This run uses the IHP SG13G2 PDK with a modified .lib file. The gates' delay, capacitance and power values were changed, so the results differ from those of the original IHP SG13G2. The other PDK files (.lef, .gds, wire RC) are unchanged.

File: src/rtl/uart_tx_arbiter.sv
// Packet-level round-robin arbiter sharing the uart_ctrl transmit write port between NREQ byte streams.
// Grant is one cycle after request; bytes are accepted combinationally and stall while isfull is high.
module uart_tx_arbiter #(
  parameter int NREQ   = 4,
  parameter int MAXLEN = 16
) (
  input  logic                 clk,
  input  logic                 rst_n,
  input  logic                 en,
  input  logic [NREQ-1:0]      req,
  input  logic [8*NREQ-1:0]    data,
  input  logic [NREQ-1:0]      last,
  output logic [NREQ-1:0]      ack,
  output logic [NREQ-1:0]      gnt,
  output logic                 write,
  output logic [7:0]           wrdata,
  input  logic                 isfull,
  output logic                 busy
);

  localparam int IW = $clog2(NREQ);

  typedef enum logic {IDLE, GRANT} state_t;

  state_t        state;
  logic [IW-1:0] g;
  logic [IW-1:0] ptr;
  logic [7:0]    cnt;

  logic [IW-1:0] win;
  logic [IW-1:0] cand;
  logic [IW-1:0] g_inc;
  logic          found;
  logic          xfer;
  logic          release_g;

  // First requester at or after ptr, wrapping modulo NREQ.
  always_comb begin
    found = 1'b0;
    win   = ptr;
    cand  = '0;
    for (int k = 0; k < NREQ; k++) begin
      cand = IW'((int'(ptr) + k) % NREQ);
      if (!found && req[cand]) begin
        found = 1'b1;
        win   = cand;
      end
    end
  end

  assign xfer      = (state == GRANT) & req[g] & ~isfull;
  assign release_g = (state == GRANT) &
                     (~req[g] | (xfer & (last[g] | (cnt == 8'(MAXLEN - 1)))));
  assign g_inc     = (g == IW'(NREQ - 1)) ? '0 : g + 1'b1;

  assign write  = xfer;
  assign ack    = xfer ? (NREQ'(1) << g) : '0;
  assign wrdata = xfer ? data[{g, 3'b000} +: 8] : 8'h00;

  always_ff @(posedge clk or negedge rst_n) begin
    if (!rst_n) begin
      state <= IDLE;
      g     <= '0;
      ptr   <= '0;
      cnt   <= 8'd0;
      gnt   <= '0;
      busy  <= 1'b0;
    end else begin
      case (state)
        IDLE: begin
          if (en && found) begin
            state <= GRANT;
            g     <= win;
            gnt   <= NREQ'(1) << win;
            busy  <= 1'b1;
            cnt   <= 8'd0;
          end
        end
        GRANT: begin
          // Release always passes through IDLE, giving the one-cycle arbitration bubble.
          if (release_g) begin
            state <= IDLE;
            gnt   <= '0;
            busy  <= 1'b0;
            ptr   <= g_inc;
          end else if (xfer) begin
            cnt <= cnt + 8'd1;
          end
        end
        default: state <= IDLE;
      endcase
    end
  end

endmodule
File: config.mk
export PLATFORM = ihp-sg13g2
export DESIGN_NAME = uart_tx_arbiter
export DESIGN_NICKNAME = d
export VERILOG_FILES = /design/src/rtl/uart_tx_arbiter.sv
export SDC_FILE = /design/constraint.sdc
export NUM_CORES = 1
export LEC_CHECK = 0
export BUFFER_PORTS_ARGS = -buffer_cell sg13g2_buf_2
export CORE_MARGIN = 20
export CORE_UTILIZATION = 25
export DETAILED_ROUTE_END_ITERATION = 7
export HOLD_SLACK_MARGIN = 0.03
export LIB_FILES = /design/modified/sg13g2_stdcell_typ_1p20V_25C.lib
export SYNTH_ARGS = -nofsm -noshare
export SYNTH_HDL_FRONTEND = slang
export SYNTH_SLANG_ARGS = --single-unit
File: constraint.sdc
create_clock -name clk -period 1.7 [get_ports clk]
set_input_delay 0.17 -clock clk [delete_from_list [all_inputs] [get_ports clk]]
set_output_delay 0.17 -clock clk [all_outputs]
set_load 0.02 [all_outputs]
File: ihp-sg13g2_excerpts/config.mk
# Excerpt of ihp-sg13g2/config.mk
# The design's config.mk overrides what is set with ?=.
export DONT_USE_CELLS += \
sg13g2_lgcp_1 \
sg13g2_sighold \
sg13g2_slgcp_1 \
sg13g2_dfrbp_2
export CORE_MARGIN ?= 17.5
export PLACE_DENSITY ?= 0.65
export MIN_ROUTING_LAYER    ?= Metal2
export MAX_ROUTING_LAYER    ?= Metal5
File: ihp-sg13g2_excerpts/tech.lef
# Excerpt of ihp-sg13g2/lef/sg13g2_tech.lef
LAYER Metal2
  TYPE ROUTING ;
  DIRECTION VERTICAL ;
  PITCH 0.48 ;
  WIDTH 0.20 ;
END Metal2
LAYER Metal3
  TYPE ROUTING ;
  DIRECTION HORIZONTAL ;
  PITCH 0.42 ;
  WIDTH 0.20 ;
END Metal3
LAYER Metal4
  TYPE ROUTING ;
  DIRECTION VERTICAL ;
  PITCH 0.48 ;
  WIDTH 0.20 ;
END Metal4
LAYER Metal5
  TYPE ROUTING ;
  DIRECTION HORIZONTAL ;
  PITCH 0.42 ;
  WIDTH 0.20 ;
END Metal5
# Excerpt of ihp-sg13g2/lef/sg13g2_stdcell.lef
SITE CoreSite
  CLASS CORE ;
  SIZE 0.48 BY 3.78 ;
END CoreSite
File: ihp-sg13g2_excerpts/setRC.tcl
# Excerpt of ihp-sg13g2/setRC.tcl
# kohm/um and pF/um, for estimates until the routed wires are extracted.
set_layer_rc -layer Metal2 -resistance 2.53519E-03 -capacitance 1.69121E-04
set_layer_rc -layer Metal3 -resistance 1.54329E-03 -capacitance 1.82832E-04
set_layer_rc -layer Metal4 -resistance 6.31424E-04 -capacitance 1.66454E-04
set_layer_rc -layer Metal5 -resistance 6.84051E-04 -capacitance 8.57431E-05
set_wire_rc -signal -resistance 2.07259E-03 -capacitance 1.73072E-04
set_wire_rc -clock -resistance 2.48603E-03 -capacitance 1.44812E-04
File: ihp-sg13g2_excerpts/modified/cells.lib
/* Modified .lib (not the original IHP SG13G2 values) */
/* An excerpt, not the whole library; the values are the modified ones that the flow read. It holds,
   for a selection of cell families, the type with the most total area after synthesis (run 1). It
   also covers part of the worst setup path after synthesis (run 1). Some of that path's arcs have
   their delay table, with only the index points near the path's slews and loads. Where several
   tables fit an arc's edges, the slowest sets its delay; tables that set no delay on this path are
   left out. The other tables are samples, cut to their first index points. Other cells, attributes
   and tables are omitted. */
/* /design/modified/sg13g2_stdcell_typ_1p20V_25C.lib (modified) */
library (sg13g2_stdcell_typ_1p20V_25C) {
  delay_model : table_lookup;
  capacitive_load_unit (1,pf);
  leakage_power_unit : "1pW";
  time_unit : "1ns";
  voltage_unit : "1V";
  input_threshold_pct_fall : 50;
  input_threshold_pct_rise : 50;
  nom_voltage : 1.2;
  output_threshold_pct_fall : 50;
  output_threshold_pct_rise : 50;
  slew_lower_threshold_pct_fall : 20;
  slew_lower_threshold_pct_rise : 20;
  slew_upper_threshold_pct_fall : 80;
  slew_upper_threshold_pct_rise : 80;
  power_lut_template (POWER_7x7ds1) {
    variable_1 : input_transition_time;
    variable_2 : total_output_net_capacitance;
  }
  lu_table_template (TIMING_DELAY_7x7ds1) {
    variable_1 : input_net_transition;
    variable_2 : total_output_net_capacitance;
  }
  power_lut_template (passive_POWER_7x1ds1) {
    variable_1 : input_transition_time;
  }
  cell (sg13g2_a21o_1) {
    area : 12.7008;
    cell_leakage_power : 126.637;
    pin (X) {
      direction : "output";
      function : "((A1*A2)+B1)";
      timing () {
        related_pin : "A1";
        timing_sense : positive_unate;
        timing_type : combinational;
        cell_rise (TIMING_DELAY_7x7ds1) {
          index_1 ("0.0186, 0.0966");
          index_2 ("0.001, 0.0234");
          values ( \
            "0.11873, 0.222646", \
            "0.171465, 0.275565" \
          );
        }
      }
    }
    pin (A1) {
      direction : "input";
      capacitance : 0.00361438;
    }
    pin (A2) {
      direction : "input";
      capacitance : 0.00373376;
    }
    pin (B1) {
      direction : "input";
      capacitance : 0.00350007;
    }
  }
  cell (sg13g2_and2_1) {
    area : 9.072;
    cell_leakage_power : 92.1987;
    pin (X) {
      direction : "output";
      function : "(A*B)";
      timing () {
        related_pin : "A";
        timing_sense : positive_unate;
        timing_type : combinational;
        cell_rise (TIMING_DELAY_7x7ds1) {
          index_1 ("0.0186, 0.0966, 0.174");
          index_2 ("0.001, 0.0234, 0.039");
          values ( \
            "0.102761, 0.209377, 0.277117", \
            "0.152655, 0.26078, 0.328402", \
            "0.185397, 0.294802, 0.362774" \
          );
        }
      }
    }
    pin (A) {
      direction : "input";
      capacitance : 0.00358501;
    }
    pin (B) {
      direction : "input";
      capacitance : 0.00357593;
    }
  }
  cell (sg13g2_buf_1) {
    area : 7.2576;
    cell_leakage_power : 44.1268;
    pin (X) {
      direction : "output";
      function : "A";
    }
    pin (A) {
      direction : "input";
      capacitance : 0.00235393;
    }
  }
  cell (sg13g2_buf_8) {
    area : 23.5872;
    pin (X) {
      direction : "output";
      function : "A";
      timing () {
        related_pin : "A";
        timing_sense : positive_unate;
        timing_type : combinational;
        cell_fall (TIMING_DELAY_7x7ds1) {
          index_1 ("0.0186, 0.0966");
          index_2 ("0.001, 0.1872");
          values ( \
            "0.0838443, 0.171017", \
            "0.133263, 0.222045" \
          );
        }
      }
    }
    pin (A) {
      direction : "input";
      capacitance : 0.00890841;
    }
  }
  cell (sg13g2_dfrbpq_1) {
    area : 48.9888;
    cell_leakage_power : 439.044;
    pin (Q) {
      direction : "output";
      function : "IQ";
      timing () {
        related_pin : "CLK";
        timing_sense : non_unate;
        timing_type : rising_edge;
        cell_fall (TIMING_DELAY_7x7ds1) {
          index_1 ("0.0186, 0.0966, 0.174");
          index_2 ("0.001, 0.0234");
          values ( \
            "0.143485, 0.19448", \
            "0.178461, 0.229573", \
            "0.201975, 0.25306" \
          );
        }
      }
    }
    pin (CLK) {
      direction : "input";
      capacitance : 0.0034621;
      internal_power () {
        rise_power (passive_POWER_7x1ds1) {
          index_1 ("0.0186, 0.0966, 0.174");
          values ( \
            "0.0133666, 0.0128992, 0.0129311" \
          );
        }
      }
    }
    pin (D) {
      direction : "input";
      capacitance : 0.00177452;
    }
    pin (RESET_B) {
      direction : "input";
      capacitance : 0.00635832;
    }
    ff (IQ,IQN) {
      clear : "RESET_B'";
      clocked_on : "CLK";
      next_state : "D";
    }
  }
  cell (sg13g2_inv_1) {
    area : 5.4432;
    cell_leakage_power : 47.2524;
    pin (Y) {
      direction : "output";
      function : "!(A)";
    }
    pin (A) {
      direction : "input";
      capacitance : 0.00301082;
    }
  }
  cell (sg13g2_inv_2) {
    area : 7.2576;
    pin (Y) {
      direction : "output";
      function : "!(A)";
      timing () {
        related_pin : "A";
        timing_sense : negative_unate;
        timing_type : combinational;
        cell_rise (TIMING_DELAY_7x7ds1) {
          index_1 ("0.174, 0.3294");
          index_2 ("0.001, 0.0468, 0.078");
          values ( \
            "0.048352, 0.187323, 0.246266", \
            "0.0590549, 0.248142, 0.322401" \
          );
        }
      }
    }
    pin (A) {
      direction : "input";
      capacitance : 0.00595862;
    }
  }
  cell (sg13g2_mux4_1) {
    area : 38.1024;
    cell_leakage_power : 213.889;
    pin (X) {
      direction : "output";
      function : "(A0*(!S0*!S1))+(A1*(S0*!S1))+(A2*(!S0*S1))+(A3*(S0*S1))";
      timing () {
        related_pin : "S0";
        timing_sense : negative_unate;
        timing_type : combinational;
        when : "(A2 * !A3 * S1)";
        cell_rise (TIMING_DELAY_7x7ds1) {
          index_1 ("0.0186, 0.0966");
          index_2 ("0.001, 0.0234");
          values ( \
            "0.186326, 0.271786", \
            "0.225865, 0.311671" \
          );
        }
      }
      internal_power () {
        related_pin : "S1";
        rise_power (POWER_7x7ds1) {
          index_1 ("0.0186, 0.0966, 0.174");
          index_2 ("0.001, 0.0234, 0.039");
          values ( \
            "0.00892376, 0.0092828, 0.00933764", \
            "0.00927584, 0.00971072, 0.00973928", \
            "0.00960218, 0.0099311, 0.0100175" \
          );
        }
      }
    }
    pin (A0) {
      direction : "input";
      capacitance : 0.0026711;
    }
    pin (A1) {
      direction : "input";
      capacitance : 0.00264935;
    }
    pin (A2) {
      direction : "input";
      capacitance : 0.00266981;
    }
    pin (A3) {
      direction : "input";
      capacitance : 0.0027291;
    }
    pin (S0) {
      direction : "input";
      capacitance : 0.00791883;
    }
    pin (S1) {
      direction : "input";
      capacitance : 0.00481733;
    }
  }
  cell (sg13g2_nand2_1) {
    area : 7.2576;
    cell_leakage_power : 71.4961;
    pin (Y) {
      direction : "output";
      function : "!(A*B)";
      internal_power () {
        related_pin : "B";
        rise_power (POWER_7x7ds1) {
          index_1 ("0.0186, 0.0966, 0.174");
          index_2 ("0.001, 0.0234, 0.039");
          values ( \
            "0.00237851, 0.00255841, 0.00252831", \
            "0.00219249, 0.00239242, 0.00239876", \
            "0.00233435, 0.00231723, 0.00236247" \
          );
        }
      }
    }
    pin (A) {
      direction : "input";
      capacitance : 0.00352083;
    }
    pin (B) {
      direction : "input";
      capacitance : 0.00363331;
    }
  }
  cell (sg13g2_nand3_1) {
    area : 9.072;
    pin (Y) {
      direction : "output";
      function : "!(A*B*C)";
      timing () {
        related_pin : "C";
        timing_sense : negative_unate;
        timing_type : combinational;
        cell_fall (TIMING_DELAY_7x7ds1) {
          index_1 ("0.0186, 0.0966, 0.174");
          index_2 ("0.0234, 0.039");
          values ( \
            "0.171337, 0.254044", \
            "0.199149, 0.2823", \
            "0.222663, 0.306909" \
          );
        }
      }
    }
    pin (A) {
      direction : "input";
      capacitance : 0.00351332;
    }
    pin (B) {
      direction : "input";
      capacitance : 0.00367158;
    }
    pin (C) {
      direction : "input";
      capacitance : 0.00363459;
    }
  }
  cell (sg13g2_nor3_1) {
    area : 9.072;
    cell_leakage_power : 44.6895;
    pin (Y) {
      direction : "output";
      function : "!(A+B+C)";
      timing () {
        related_pin : "A";
        timing_sense : negative_unate;
        timing_type : combinational;
        cell_rise (TIMING_DELAY_7x7ds1) {
          index_1 ("0.0186, 0.0966, 0.174");
          index_2 ("0.001, 0.0234, 0.039");
          values ( \
            "0.10517, 0.377575, 0.564635", \
            "0.140206, 0.415088, 0.602734", \
            "0.161483, 0.444816, 0.632755" \
          );
        }
      }
    }
    pin (A) {
      direction : "input";
      capacitance : 0.0033723;
    }
    pin (B) {
      direction : "input";
      capacitance : 0.00338493;
    }
    pin (C) {
      direction : "input";
      capacitance : 0.00324661;
    }
  }
  cell (sg13g2_o21ai_1) {
    area : 9.072;
    cell_leakage_power : 83.5824;
    pin (Y) {
      direction : "output";
      function : "!((A1+A2)*B1)";
      timing () {
        related_pin : "A1";
        timing_sense : negative_unate;
        timing_type : combinational;
        cell_rise (TIMING_DELAY_7x7ds1) {
          index_1 ("0.0186, 0.0966, 0.174");
          index_2 ("0.001, 0.0234");
          values ( \
            "0.102267, 0.342149", \
            "0.145883, 0.391729", \
            "0.174243, 0.43416" \
          );
        }
      }
    }
    pin (A1) {
      direction : "input";
      capacitance : 0.00350641;
    }
    pin (A2) {
      direction : "input";
      capacitance : 0.00347422;
    }
    pin (B1) {
      direction : "input";
      capacitance : 0.00333802;
    }
  }
  cell (sg13g2_or2_1) {
    area : 9.072;
    cell_leakage_power : 51.7028;
    pin (X) {
      direction : "output";
      function : "(A+B)";
      timing () {
        related_pin : "A";
        timing_sense : positive_unate;
        timing_type : combinational;
        cell_rise (TIMING_DELAY_7x7ds1) {
          index_1 ("0.0186, 0.0966, 0.174");
          index_2 ("0.001, 0.0234");
          values ( \
            "0.0839864, 0.182288", \
            "0.13936, 0.238442", \
            "0.175071, 0.275447" \
          );
        }
      }
    }
    pin (A) {
      direction : "input";
      capacitance : 0.002765;
    }
    pin (B) {
      direction : "input";
      capacitance : 0.00257277;
    }
  }
  cell (sg13g2_xor2_1) {
    area : 14.5152;
    cell_leakage_power : 151.55;
    pin (X) {
      direction : "output";
      function : "(A^B)";
      timing () {
        related_pin : "A";
        timing_sense : non_unate;
        timing_type : combinational;
        cell_rise (TIMING_DELAY_7x7ds1) {
          index_1 ("0.0186, 0.0966, 0.174");
          index_2 ("0.001, 0.0234, 0.039");
          values ( \
            "0.04933, 0.16016, 0.236068", \
            "0.0733653, 0.187964, 0.264119", \
            "0.088074, 0.211369, 0.288161" \
          );
        }
      }
    }
    pin (A) {
      direction : "input";
      capacitance : 0.00580272;
    }
    pin (B) {
      direction : "input";
      capacitance : 0.00518697;
    }
  }
}
# results with the modified .lib
======== Cells and area after synthesis (run 1), for the excerpt's cell types ========
cells by type
  library cell                   count  area of all instances (um^2)
  dfrbpq_1                       18     881.8
  mux4_1                         10     381.0
  nand2_1                        16     116.1
  o21ai_1                        12     108.9
  nand3_1                        9      81.6
  and2_1                         8      72.6
  xor2_1                         5      72.6
  nor3_1                         7      63.5
  a21o_1                         4      50.8
  inv_1                          9      49.0
  or2_1                          4      36.3
  buf_1                          4      29.0
  buf_8                          1      23.6
  inv_2                          1      7.3
  types not in the excerpt (15)  31     364.5
  all cells                      139    2,338.6

======== Cell delays on the worst setup path before layout (run 1) ========
Ideal clock, no wire load.
launch
  kind .................................... register to output
  clock arrival at the launching flip-flop .. 0.0000 ns
arc by arc
  library cell  pins      transitions   input slew (ns)  fanout  output load (pF)  arc delay (ns)
  dfrbpq_1      CLK -> Q  rise -> fall  0.0000           1       0.0088            0.1528
  buf_8         A -> X    fall -> fall  0.0342           5       0.0279            0.1064
  mux4_1        S0 -> X   fall -> rise  0.0352           3       0.0103            0.2302
  nand3_1       C -> Y    rise -> fall  0.0668           7       0.0253            0.1988
  inv_2         A -> Y    fall -> rise  0.2049           7       0.0290            0.1414
  buf_2         A -> X    rise -> rise  0.1143           10      0.0525            0.2375
  and2_1        A -> X    rise -> rise  0.1545           1       0.0200            0.2697
end of the path
  data arrival time ....................... 1.3368 ns
  required time ........................... 1.5300 ns
  path slack .............................. 0.1932 ns

# results with the modified .lib
==> impl_metrics.csv, run 1 <==
group,metric,value,unit
synth,synthTopCellsByCount,"18 x dfrbpq_1, 16 x nand2_1, 12 x o21ai_1",
power_and_ir_drop,irDropWorstVdd,4990,uV
synth,yosysWarnings,1,
critical_path,worstPathRequired,1.53,ns
synth,synth_nets,183,
routing,wl_metal2,3.75,mm
layout,area_growth,30.3,%
layout,antennaDiodeCount,0,
clocking,cts_inserted_buffers,5,
clocking,cts_sinks,18,
timing,period_needed,1.61,ns
power_and_ir_drop,seq_power_share,0.432,
timing,slew_violations,0,
critical_path,crit_type,"flop to output pin",
outcome,outcome,"finished clean",
timing,worstMarginPinSlew,0.400,ns
die,taps,0,
timing,slew_headroom,0.840,
die,pin_count,62,
placed_design,gp_congestion,0.514,
placed_design,io_buffer_count,61,
timing,finClkSkew,0.00499,ns
synth,ys_seq_area_frac,0.377,
layout,fillers,583,
global_routing,grt_start_max_net_pins,9,
layout,multi_input_area,1330,um2
global_routing,grt.total_usage,0.0445,
layout,design_area,3050,um2
power_and_ir_drop,p_sw,0.605,mW
routing,vias,1264,
power_and_ir_drop,clkPwrFrac,0.150,
routing,first_pass_iters,4,
placed_design,dpl.hpwl,5.05,mm
timing,fanout_violations,0,
layout,drive_above_1_share,0.369,
timing,post-route-period-util,0.949,
timing,rsz0062_at_grt,"true",
clocking,ctsHtreeMaxLevel,2,
clocking,clk_pin_slew,0.06,ns
routing,dr_wl_metal3,2.23,mm
clocking,clk_latency,0.27,ns
synth,synth_top_area_share,0.377,
die,die-width,137,um
timing,finalSetupViolations,0,
synth,synth.cell_area,2340,um2
worst_hold_path,hold_class,"primary input to asynchronous set/reset pin",
die,core,8750,um2
synth,synth_most_common_cell,"dfrbpq_1",
synth,avgSynthCellArea,16.8,um2
routing,metal4_length,36,um
power_and_ir_drop,p_per_area,747,nW/um2
global_routing,gr-total-overflow,0,
routing,postRouteAntennaNets,0,
routing,drt_wl_total,6.02,mm
clocking,cts_root_buffer,"buf_4",
timing,max_freq,0.620,GHz
power_and_ir_drop,total_power,2.27,mW
power_and_ir_drop,p_int,1.67,mW
critical_path,start_kind,"flop",
die,die_h,137,um
global_routing,grt_pass1_vias,1332,
layout,nets,258,
timing,finalHoldViolations,0,
job,max_cap_violations,0,
critical_path,worstPathMaxFanout,7,
critical_path,end_kind,"output pin",
synth,ys_ff_latch,18,
synth,yosysTopAreaCell,"dfrbpq_1",
die,initial_core_util,0.267,
die,die_area,18700,um2
synth,synth_flop_cell,"dfrbpq_1",
timing,tns,0,ns
placed_design,dpl_cell_area,2910,um2
power_and_ir_drop,swShare,0.266,
synth,synth_area_leaders,"dfrbpq_1 38%, mux4_1 16%, nand2_1 5.0%",
global_routing,antenna_found_initial,0,
critical_path,worst_ep_arrival_time,1.44,ns
clocking,holdBufCountCts,0,
clocking,cts_tree,"done",
power_and_ir_drop,leakage,196,nW
routing,viasPerCell,5.91,
layout,register_area,884,um2
clocking,clk_path_buf_depth,2,
routing,drc_errors,0,
die,rows,24,
global_routing,grt_pass1_wl,8.86,mm
synth,syn-instance-count,139,
synth,synth.distinct_cells,29,
routing,wl_per_cell,28.1,um
timing,whs,0.183,ns
routing,drt_iter0_markers,54,
power_and_ir_drop,pwr-share-comb,0.418,
[flip-flops by register name, indices dropped and copies added (netlist names)]
signal  count
g           2
ptr         2
busy        1
cnt         8
state       1
gnt         4
[final timing paths]
check	from	endpoint	slack [ns]	cells after the start
min reg2reg	cnt[3]	cnt[3]	0.32	2
min in group clk	en	state	0.26	3
max reg2reg	cnt[0]	ptr[1]	0.22	5
max	g[0]	wrdata[2]	0.09	6
max in group asynchronous	rst_n	busy	1.10	2
min	rst_n	ptr[1]	0.18	1
[critical path: stages, from the launching register on]
cell	delay, ns
dfrbpq_2	0.23
mux4_1	0.26
nand3_1	0.12
inv_2	0.10
buf_4	0.18
and2_1	0.15
buf_2	0.14
[cell families after synthesis]
logic type | Yosys count | synth area share
mux | 12 | 0.178
buf+inv | 17 | 0.0543
compound gates | 26 | 0.117
flops | 18 | 0.377
xor+xnor | 5 | 0.0310
simple gates | 61 | 0.242
[routing by layer]
layer	global-route usage	up-vias	part of all wire
Metal3	0.0655	12	0.37
Metal4	0	0	0.0060
Metal2	0.119	572	0.62
Metal5	0	-	0
Metal1	-	680	-
[area by class of cell]
class | instances | share of cell area
Inverter | 10 | 0.0185
Clock buffer | 7 | 0.0334
Multi-Input combinational cell | 104 | 0.437
Timing Repair Buffer | 75 | 0.222
Sequential cell | 18 | 0.290
[through the flow]
step,utilization,cells,worst slack [ns]
global placement,0.333,205,0.159
global route,0.348,214,-0.0128
finish,0.348,214,0.0874
floorplan,-,139,0.193
detailed placement,0.333,205,0.181
CTS,0.345,212,0.0380
[power by group through the flow]
stage,logic (mW),clock network (mW),registers [mW]
finish,0.950,0.341,0.984
global route,1.01,0.367,0.999
CTS,0.943,0.345,0.983
detailed placement,0.935,0,0.993
global placement,0.932,0,0.990
floorplan,0.717,0,0.970
[timing repair]
item,CTS,global route
endpoints found under the setup margin,8,12
setup buffers,0,2
gates resized for setup,4,3
[cell usage in the layout (no fill, tap or decap), types with 3 or more instances in the layout]
| cell | n |
|---|---|
| dfrbpq_1 | 17 |
| xor2_1 | 5 |
| inv_1 | 9 |
| nand3_1 | 9 |
| buf_1 | 9 |
| a21oi_1 | 3 |
| buf_2 | 64 |
| a22oi_1 | 4 |
| nor3_1 | 7 |
| or2_1 | 4 |
| nand4_1 | 3 |
| a21o_1 | 4 |
| buf_4 | 9 |
| nand2_1 | 16 |
| nor2_1 | 4 |
| mux4_1 | 10 |
| o21ai_1 | 12 |
| and2_1 | 8 |
Power figures use the tool's default switching activity.
==> inputs of run 2 (changes only) <==
--- a/config.mk
+++ b/config.mk
@@ -13,2 +13,3 @@
 export LIB_FILES = /design/modified/sg13g2_stdcell_typ_1p20V_25C.lib
+export SETUP_SLACK_MARGIN = 0.2
 export SYNTH_ARGS = -nofsm -noshare
==> constraint.sdc (replaced) <==
create_clock -name clk -period 1.7 [get_ports clk]
set_input_delay 0.34 -clock clk [delete_from_list [all_inputs] [get_ports clk]]
set_output_delay 0.34 -clock clk [all_outputs]
set_load 0.02 [all_outputs]
# results with the modified .lib
==> run 2 against run 1 <==
The flow now finishes with violations (setup timing). Largest power group is now combinational cells. Die area is the same. Sequential share of layout area fell by 3.0 points. Count of clock-buffer cells in the layout unchanged. Power increased by 11%. Cell area grew 13%. Routed wire length increased by 7.9%.
==> impl_metrics.csv, run 2 (same netlist as run 1, synthesis figures left out) <==
group,metric,value,unit
outcome,outcome,"complete, but fails checks",
outcome,violations,"setup timing",
layout,final_util,0.393,
layout,mostFrequentLayoutCells,"57 x buf_2, 23 x buf_1, 16 x nand2_1",
routing,drt_wl_total,6.50,mm
timing,slew_headroom,0.828,
power_and_ir_drop,total_power,2.53,mW
global_routing,grt_pass1_vias,1329,
routing,drc_errors,0,
job,max_cap_violations,0,
timing,period_needed,1.72,ns
die,pin_count,62,
placed_design,pre_cts_ws,-0.0588,ns
routing,postRouteAntennaNets,0,
clocking,clk_latency,0.26,ns
layout,largestRegisters,"cnt x8, gnt x4",
clocking,ctsHtreeMaxLevel,2,
placed_design,gp_congestion,0.497,
critical_path,cpMostUsedCell,"buf_8",
die,die_area,18700,um2
global_routing,grt-busiest-layer,"Metal2",
critical_path,worst_ep_arrival_time,1.38,ns
die,core,8750,um2
timing,finClkSkew,0.00517,ns
die,rows,24,
critical_path,crit_type,"flop to output pin",
timing,fanout_violations,0,
critical_path,crit_slowest_cell,"mux4_1",
clocking,cts_inserted_buffers,5,
critical_path,worst_r2r_path_depth,8,
placed_design,dpl.hpwl,5.21,mm
layout,fillers,553,
layout,regMostFlops,"cnt",
routing,first_pass_iters,4,
timing,finalSetupViolations,4,
die,die_h,137,um
critical_path,worstPathMaxFanout,8,
global_routing,gr-usage-metal3,0.0638,
placed_design,io_buffer_count,61,
worst_hold_path,holdPathStages,2,
routing,viasPerCell,5.81,
clocking,cts_sinks,18,
global_routing,grt_util_metal2,0.131,
die,taps,0,
timing,tns,-0.0239,ns
routing,drt_iter0_markers,40,
critical_path,worstPathRequired,1.36,ns
layout,largest_reg_flops,8,
die,die-width,137,um
timing,max_freq,0.582,GHz
die,initial_core_util,0.267,
timing,worstMarginPinSlew,0.432,ns
routing,wl_per_cell,27.9,um
timing,post-route-period-util,1.01,
clocking,cts_root_buffer,"buf_4",
clocking,clk_pin_slew,0.06,ns
power_and_ir_drop,irDropWorstVdd,7570,uV
global_routing,gr-total-overflow,0,
critical_path,cpPeakStageDelay,0.22,ns
global_routing,grt_pass1_wl,9.30,mm
layout,final_common_cell,"buf_2",
clocking,cts_tree,"done",
worst_hold_path,hold_class,"flop to flop",
clocking,clk_path_buf_depth,2,
routing,vias,1354,
layout,area_growth,46.9,%
global_routing,grtUsagemetal4,0,
global_routing,antenna_found_initial,0,
timing,setup_slack,-0.0168,ns
layout,drive_above_1_share,0.442,
critical_path,path_cells,"mux4_1 -> nand3_1 -> inv_2 -> buf_8 -> and2_2 -> buf_8",
global_routing,grt_start_max_net_pins,9,
power_and_ir_drop,p_per_area,736,nW/um2
layout,antennaDiodeCount,0,
layout,nets,277,
global_routing,grt.total_usage,0.0466,
power_and_ir_drop,leakage,187,nW
timing,finalHoldViolations,0,
critical_path,start_kind,"flop",
timing,whs,0.330,ns
critical_path,end_kind,"output pin",
timing,slew_violations,0,
timing,rsz0062_at_grt,"true",
==> run 2: changes by cell type in the layout (fill, tap and decap cells not counted), sizes merged <==
cell,before,now
buf,82,101
==> run 2: repair_timing <==
item,4_1_cts,5_1_grt
gates resized for setup,21,9
setup buffers,6,8
pin swaps,4,7
hold buffers,0,0
endpoints found under the setup margin,18,29
==> run 2: metrics by stage <==
stage | area (um2) | instances
3_5_place_dp | 3000 | 212
3_3_place_gp | 3000 | 212
6_report | 3440 | 233
2_1_floorplan | 2370 | 139
5_1_grt | 3440 | 233
4_1_cts | 3350 | 225
==> run 2: critical path, delay by kind of cell (launching register included) <==
kind                   cells  cell delay (ns)
buffers and inverters      3             0.35
AND/OR/NAND/NOR            2             0.34
multiplexers               1             0.22
flip-flops                 1             0.20
==> run 2: worst paths after layout <==
kind	startpoint	to	slack, ns
hold / removal	gnt[2]	gnt[2]	0.33
min in group asynchronous	rst_n	g[1]	0.37
setup / recovery	g[0]	wrdata[7]	-0.02
max in group asynchronous	rst_n	cnt[5]	1.00
setup reg to reg	g[0]	cnt[5]	0.23
hold reg to reg	gnt[2]	gnt[2]	0.33
==> run 2: final cells by class <==
| class | instances | area, um2 | share of cell area |
|---|---|---|---|
| clock buffers | 7 | 102 | 0.0296 |
| inverters | 10 | 56.2 | 0.0164 |
| multi-input cells | 104 | 1380 | 0.402 |
| flip-flops and latches | 18 | 893 | 0.260 |
| repair buffers | 94 | 1010 | 0.293 |
==> run 2: report_power, final <==
group          internal (mW)  switching (mW)
logic                  0.751           0.452
clock network          0.228           0.119
registers              0.886          0.0934
==> run 2: metal layers <==
metal	vias to the layer above	wire, um
Metal1	715	-
Metal2	621	4070
Metal3	18	2280
Metal4	0	148
Metal5	-	0
==> inputs of run 3 (changes only) <==
Settings changed: BUFFER_PORTS_ARGS -buffer_cell sg13g2_buf_2 to unset, DONT_BUFFER_PORTS set to 1.
# results with the modified .lib
==> run 3 against run 2 <==
The run still ends with setup timing unresolved. Cell area fell by 20%. Sequential cell count stayed put. Sequential share of layout area grew 6.5 points. Clock power is essentially flat. Non-clock buffer count shrank 66. Count of clock-buffer cells in the layout stayed put. Combinational power down 20%. Sequential power hardly changed. Final cell count shrank 28%. Die area unchanged. Largest cell class unchanged. Largest power group is now sequential cells.
==> impl_metrics.csv, run 3 (same netlist as run 1, synthesis figures left out) <==
group,metric,value,unit
timing,finalSetupViolations,7,
global_routing,grt.total_usage,0.0417,
global_routing,grt_pass1_vias,1101,
routing,wl_per_cell,34.9,um
worst_hold_path,hold_class,"primary input to asynchronous set/reset pin",
clocking,cts_tree,"done",
routing,wl_metal2,3.66,mm
placed_design,io_buffer_count,0,
timing,slew_headroom,0.879,
die,rows,24,
routing,drt_wl_total,5.82,mm
global_routing,grt_start_max_net_pins,19,
placed_design,gp_congestion,0.501,
timing,whs,0.153,ns
layout,drive_above_1_share,0.275,
die,die-width,137,um
global_routing,grt_pass1_wl,8.20,mm
die,initial_core_util,0.267,
timing,slew_violations,0,
layout,largest_reg_flops,8,
routing,vias,1130,
placed_design,dp_cells,150,
clocking,cts_root_buffer,"buf_4",
layout,final_util,0.314,
routing,metal4_length,71,um
timing,finalHoldViolations,0,
clocking,ctsHtreeMaxLevel,2,
layout,fin_cells,167,
critical_path,worstPathRequired,1.36,ns
placed_design,dpl_cell_area,2430,um2
timing,rsz0062_at_grt,"true",
critical_path,r2r_setup_slack,0.09,ns
placed_design,pre_cts_ws,0.0787,ns
global_routing,antenna_found_initial,0,
timing,max_freq,0.586,GHz
layout,antennaDiodeCount,0,
routing,drc_errors,0,
die,taps,0,
critical_path,end_kind,"output pin",
outcome,outcome,"complete, but fails checks",
clocking,cts_inserted_buffers,5,
clocking,holdBufCountCts,0,
job,max_cap_violations,0,
clocking,clk_latency,0.27,ns
timing,period_needed,1.71,ns
critical_path,worst_ep_arrival_time,1.37,ns
critical_path,crit_type,"flop to output pin",
clocking,clk_pin_slew,0.06,ns
routing,first_pass_iters,5,
die,core,8750,um2
layout,regMostFlops,"cnt",
layout,nets,211,
critical_path,start_kind,"flop",
timing,worstMarginPinSlew,0.303,ns
routing,postRouteAntennaNets,0,
routing,drt_iter0_markers,66,
layout,design_area,2750,um2
layout,final_common_cell,"nand2_1",
routing,viasPerCell,6.77,
power_and_ir_drop,irDropWorstVdd,9540,uV
layout,largestRegisters,"cnt x8, gnt x4",
routing,dr_wl_metal3,2.10,mm
power_and_ir_drop,leakage,206,nW
outcome,violations,"setup timing",
timing,finClkSkew,0.00858,ns
critical_path,worstPathMaxFanout,8,
power_and_ir_drop,total_power,2.32,mW
layout,mostFrequentLayoutCells,"16 x nand2_1, 13 x buf_1, 12 x o21ai_1, 12 x dfrbpq_1",
timing,fanout_violations,0,
layout,area_growth,17.5,%
die,pin_count,62,
timing,post-route-period-util,1.00,
die,die_area,18700,um2
die,die_h,137,um
placed_design,dpl.hpwl,4.67,mm
timing,tns,-0.0314,ns
timing,setup_slack,-0.00695,ns
clocking,cts_sinks,18,
clocking,clk_path_buf_depth,2,
global_routing,gr-total-overflow,0,
power_and_ir_drop,p_per_area,844,nW/um2
-- run 3: cell types whose count changed in the layout (fill, tap and decap cells not counted), sizes merged --
cell,before,now
buf,101,35
-- run 3: metal layers --
metal / part of all wire / GRT usage
Metal5: 0 / 0
Metal4: 0.012 / 0
Metal3: 0.36 / 0.0575
Metal2: 0.63 / 0.117
-- run 3: worst paths after layout --
path	startpoint	to	cells after the start
worst max-delay path	g[0]	wrdata[3]	6
worst min-delay path	rst_n	g[0]	0
worst max register to register	g[0]	cnt[4]	8
worst min register to register	cnt[3]	cnt[3]	2
max in group asynchronous	rst_n	gnt[3]	0
min in group clk	cnt[3]	cnt[3]	2
-- run 3: repair_timing --
item,4_1_cts,5_1_grt
endpoints found under the setup margin,13,29
setup buffers,4,6
pin swaps,1,6
resized for setup,15,10
-- run 3: worst max-delay path, stage by stage, from the launching register on --
cell      delay, ns
dfrbpq_2       0.20
mux4_1         0.24
nand3_1        0.14
buf_4          0.18
inv_8          0.04
buf_16         0.10
and2_2         0.20
-- run 3: area by class of cell --
cell class                 instances  area [um2]
fill                             587        6010
multi-input combinational        104        1380
sequential                        18         893
timing repair buffer              28         307
clock buffer                       7         102
inverter                          10        67.1
-- run 3: power breakdown --
part           switching (mW)  internal [mW]
sequential              0.125          0.887
combinational           0.373          0.587
clock                   0.119          0.228
total                   0.616           1.70
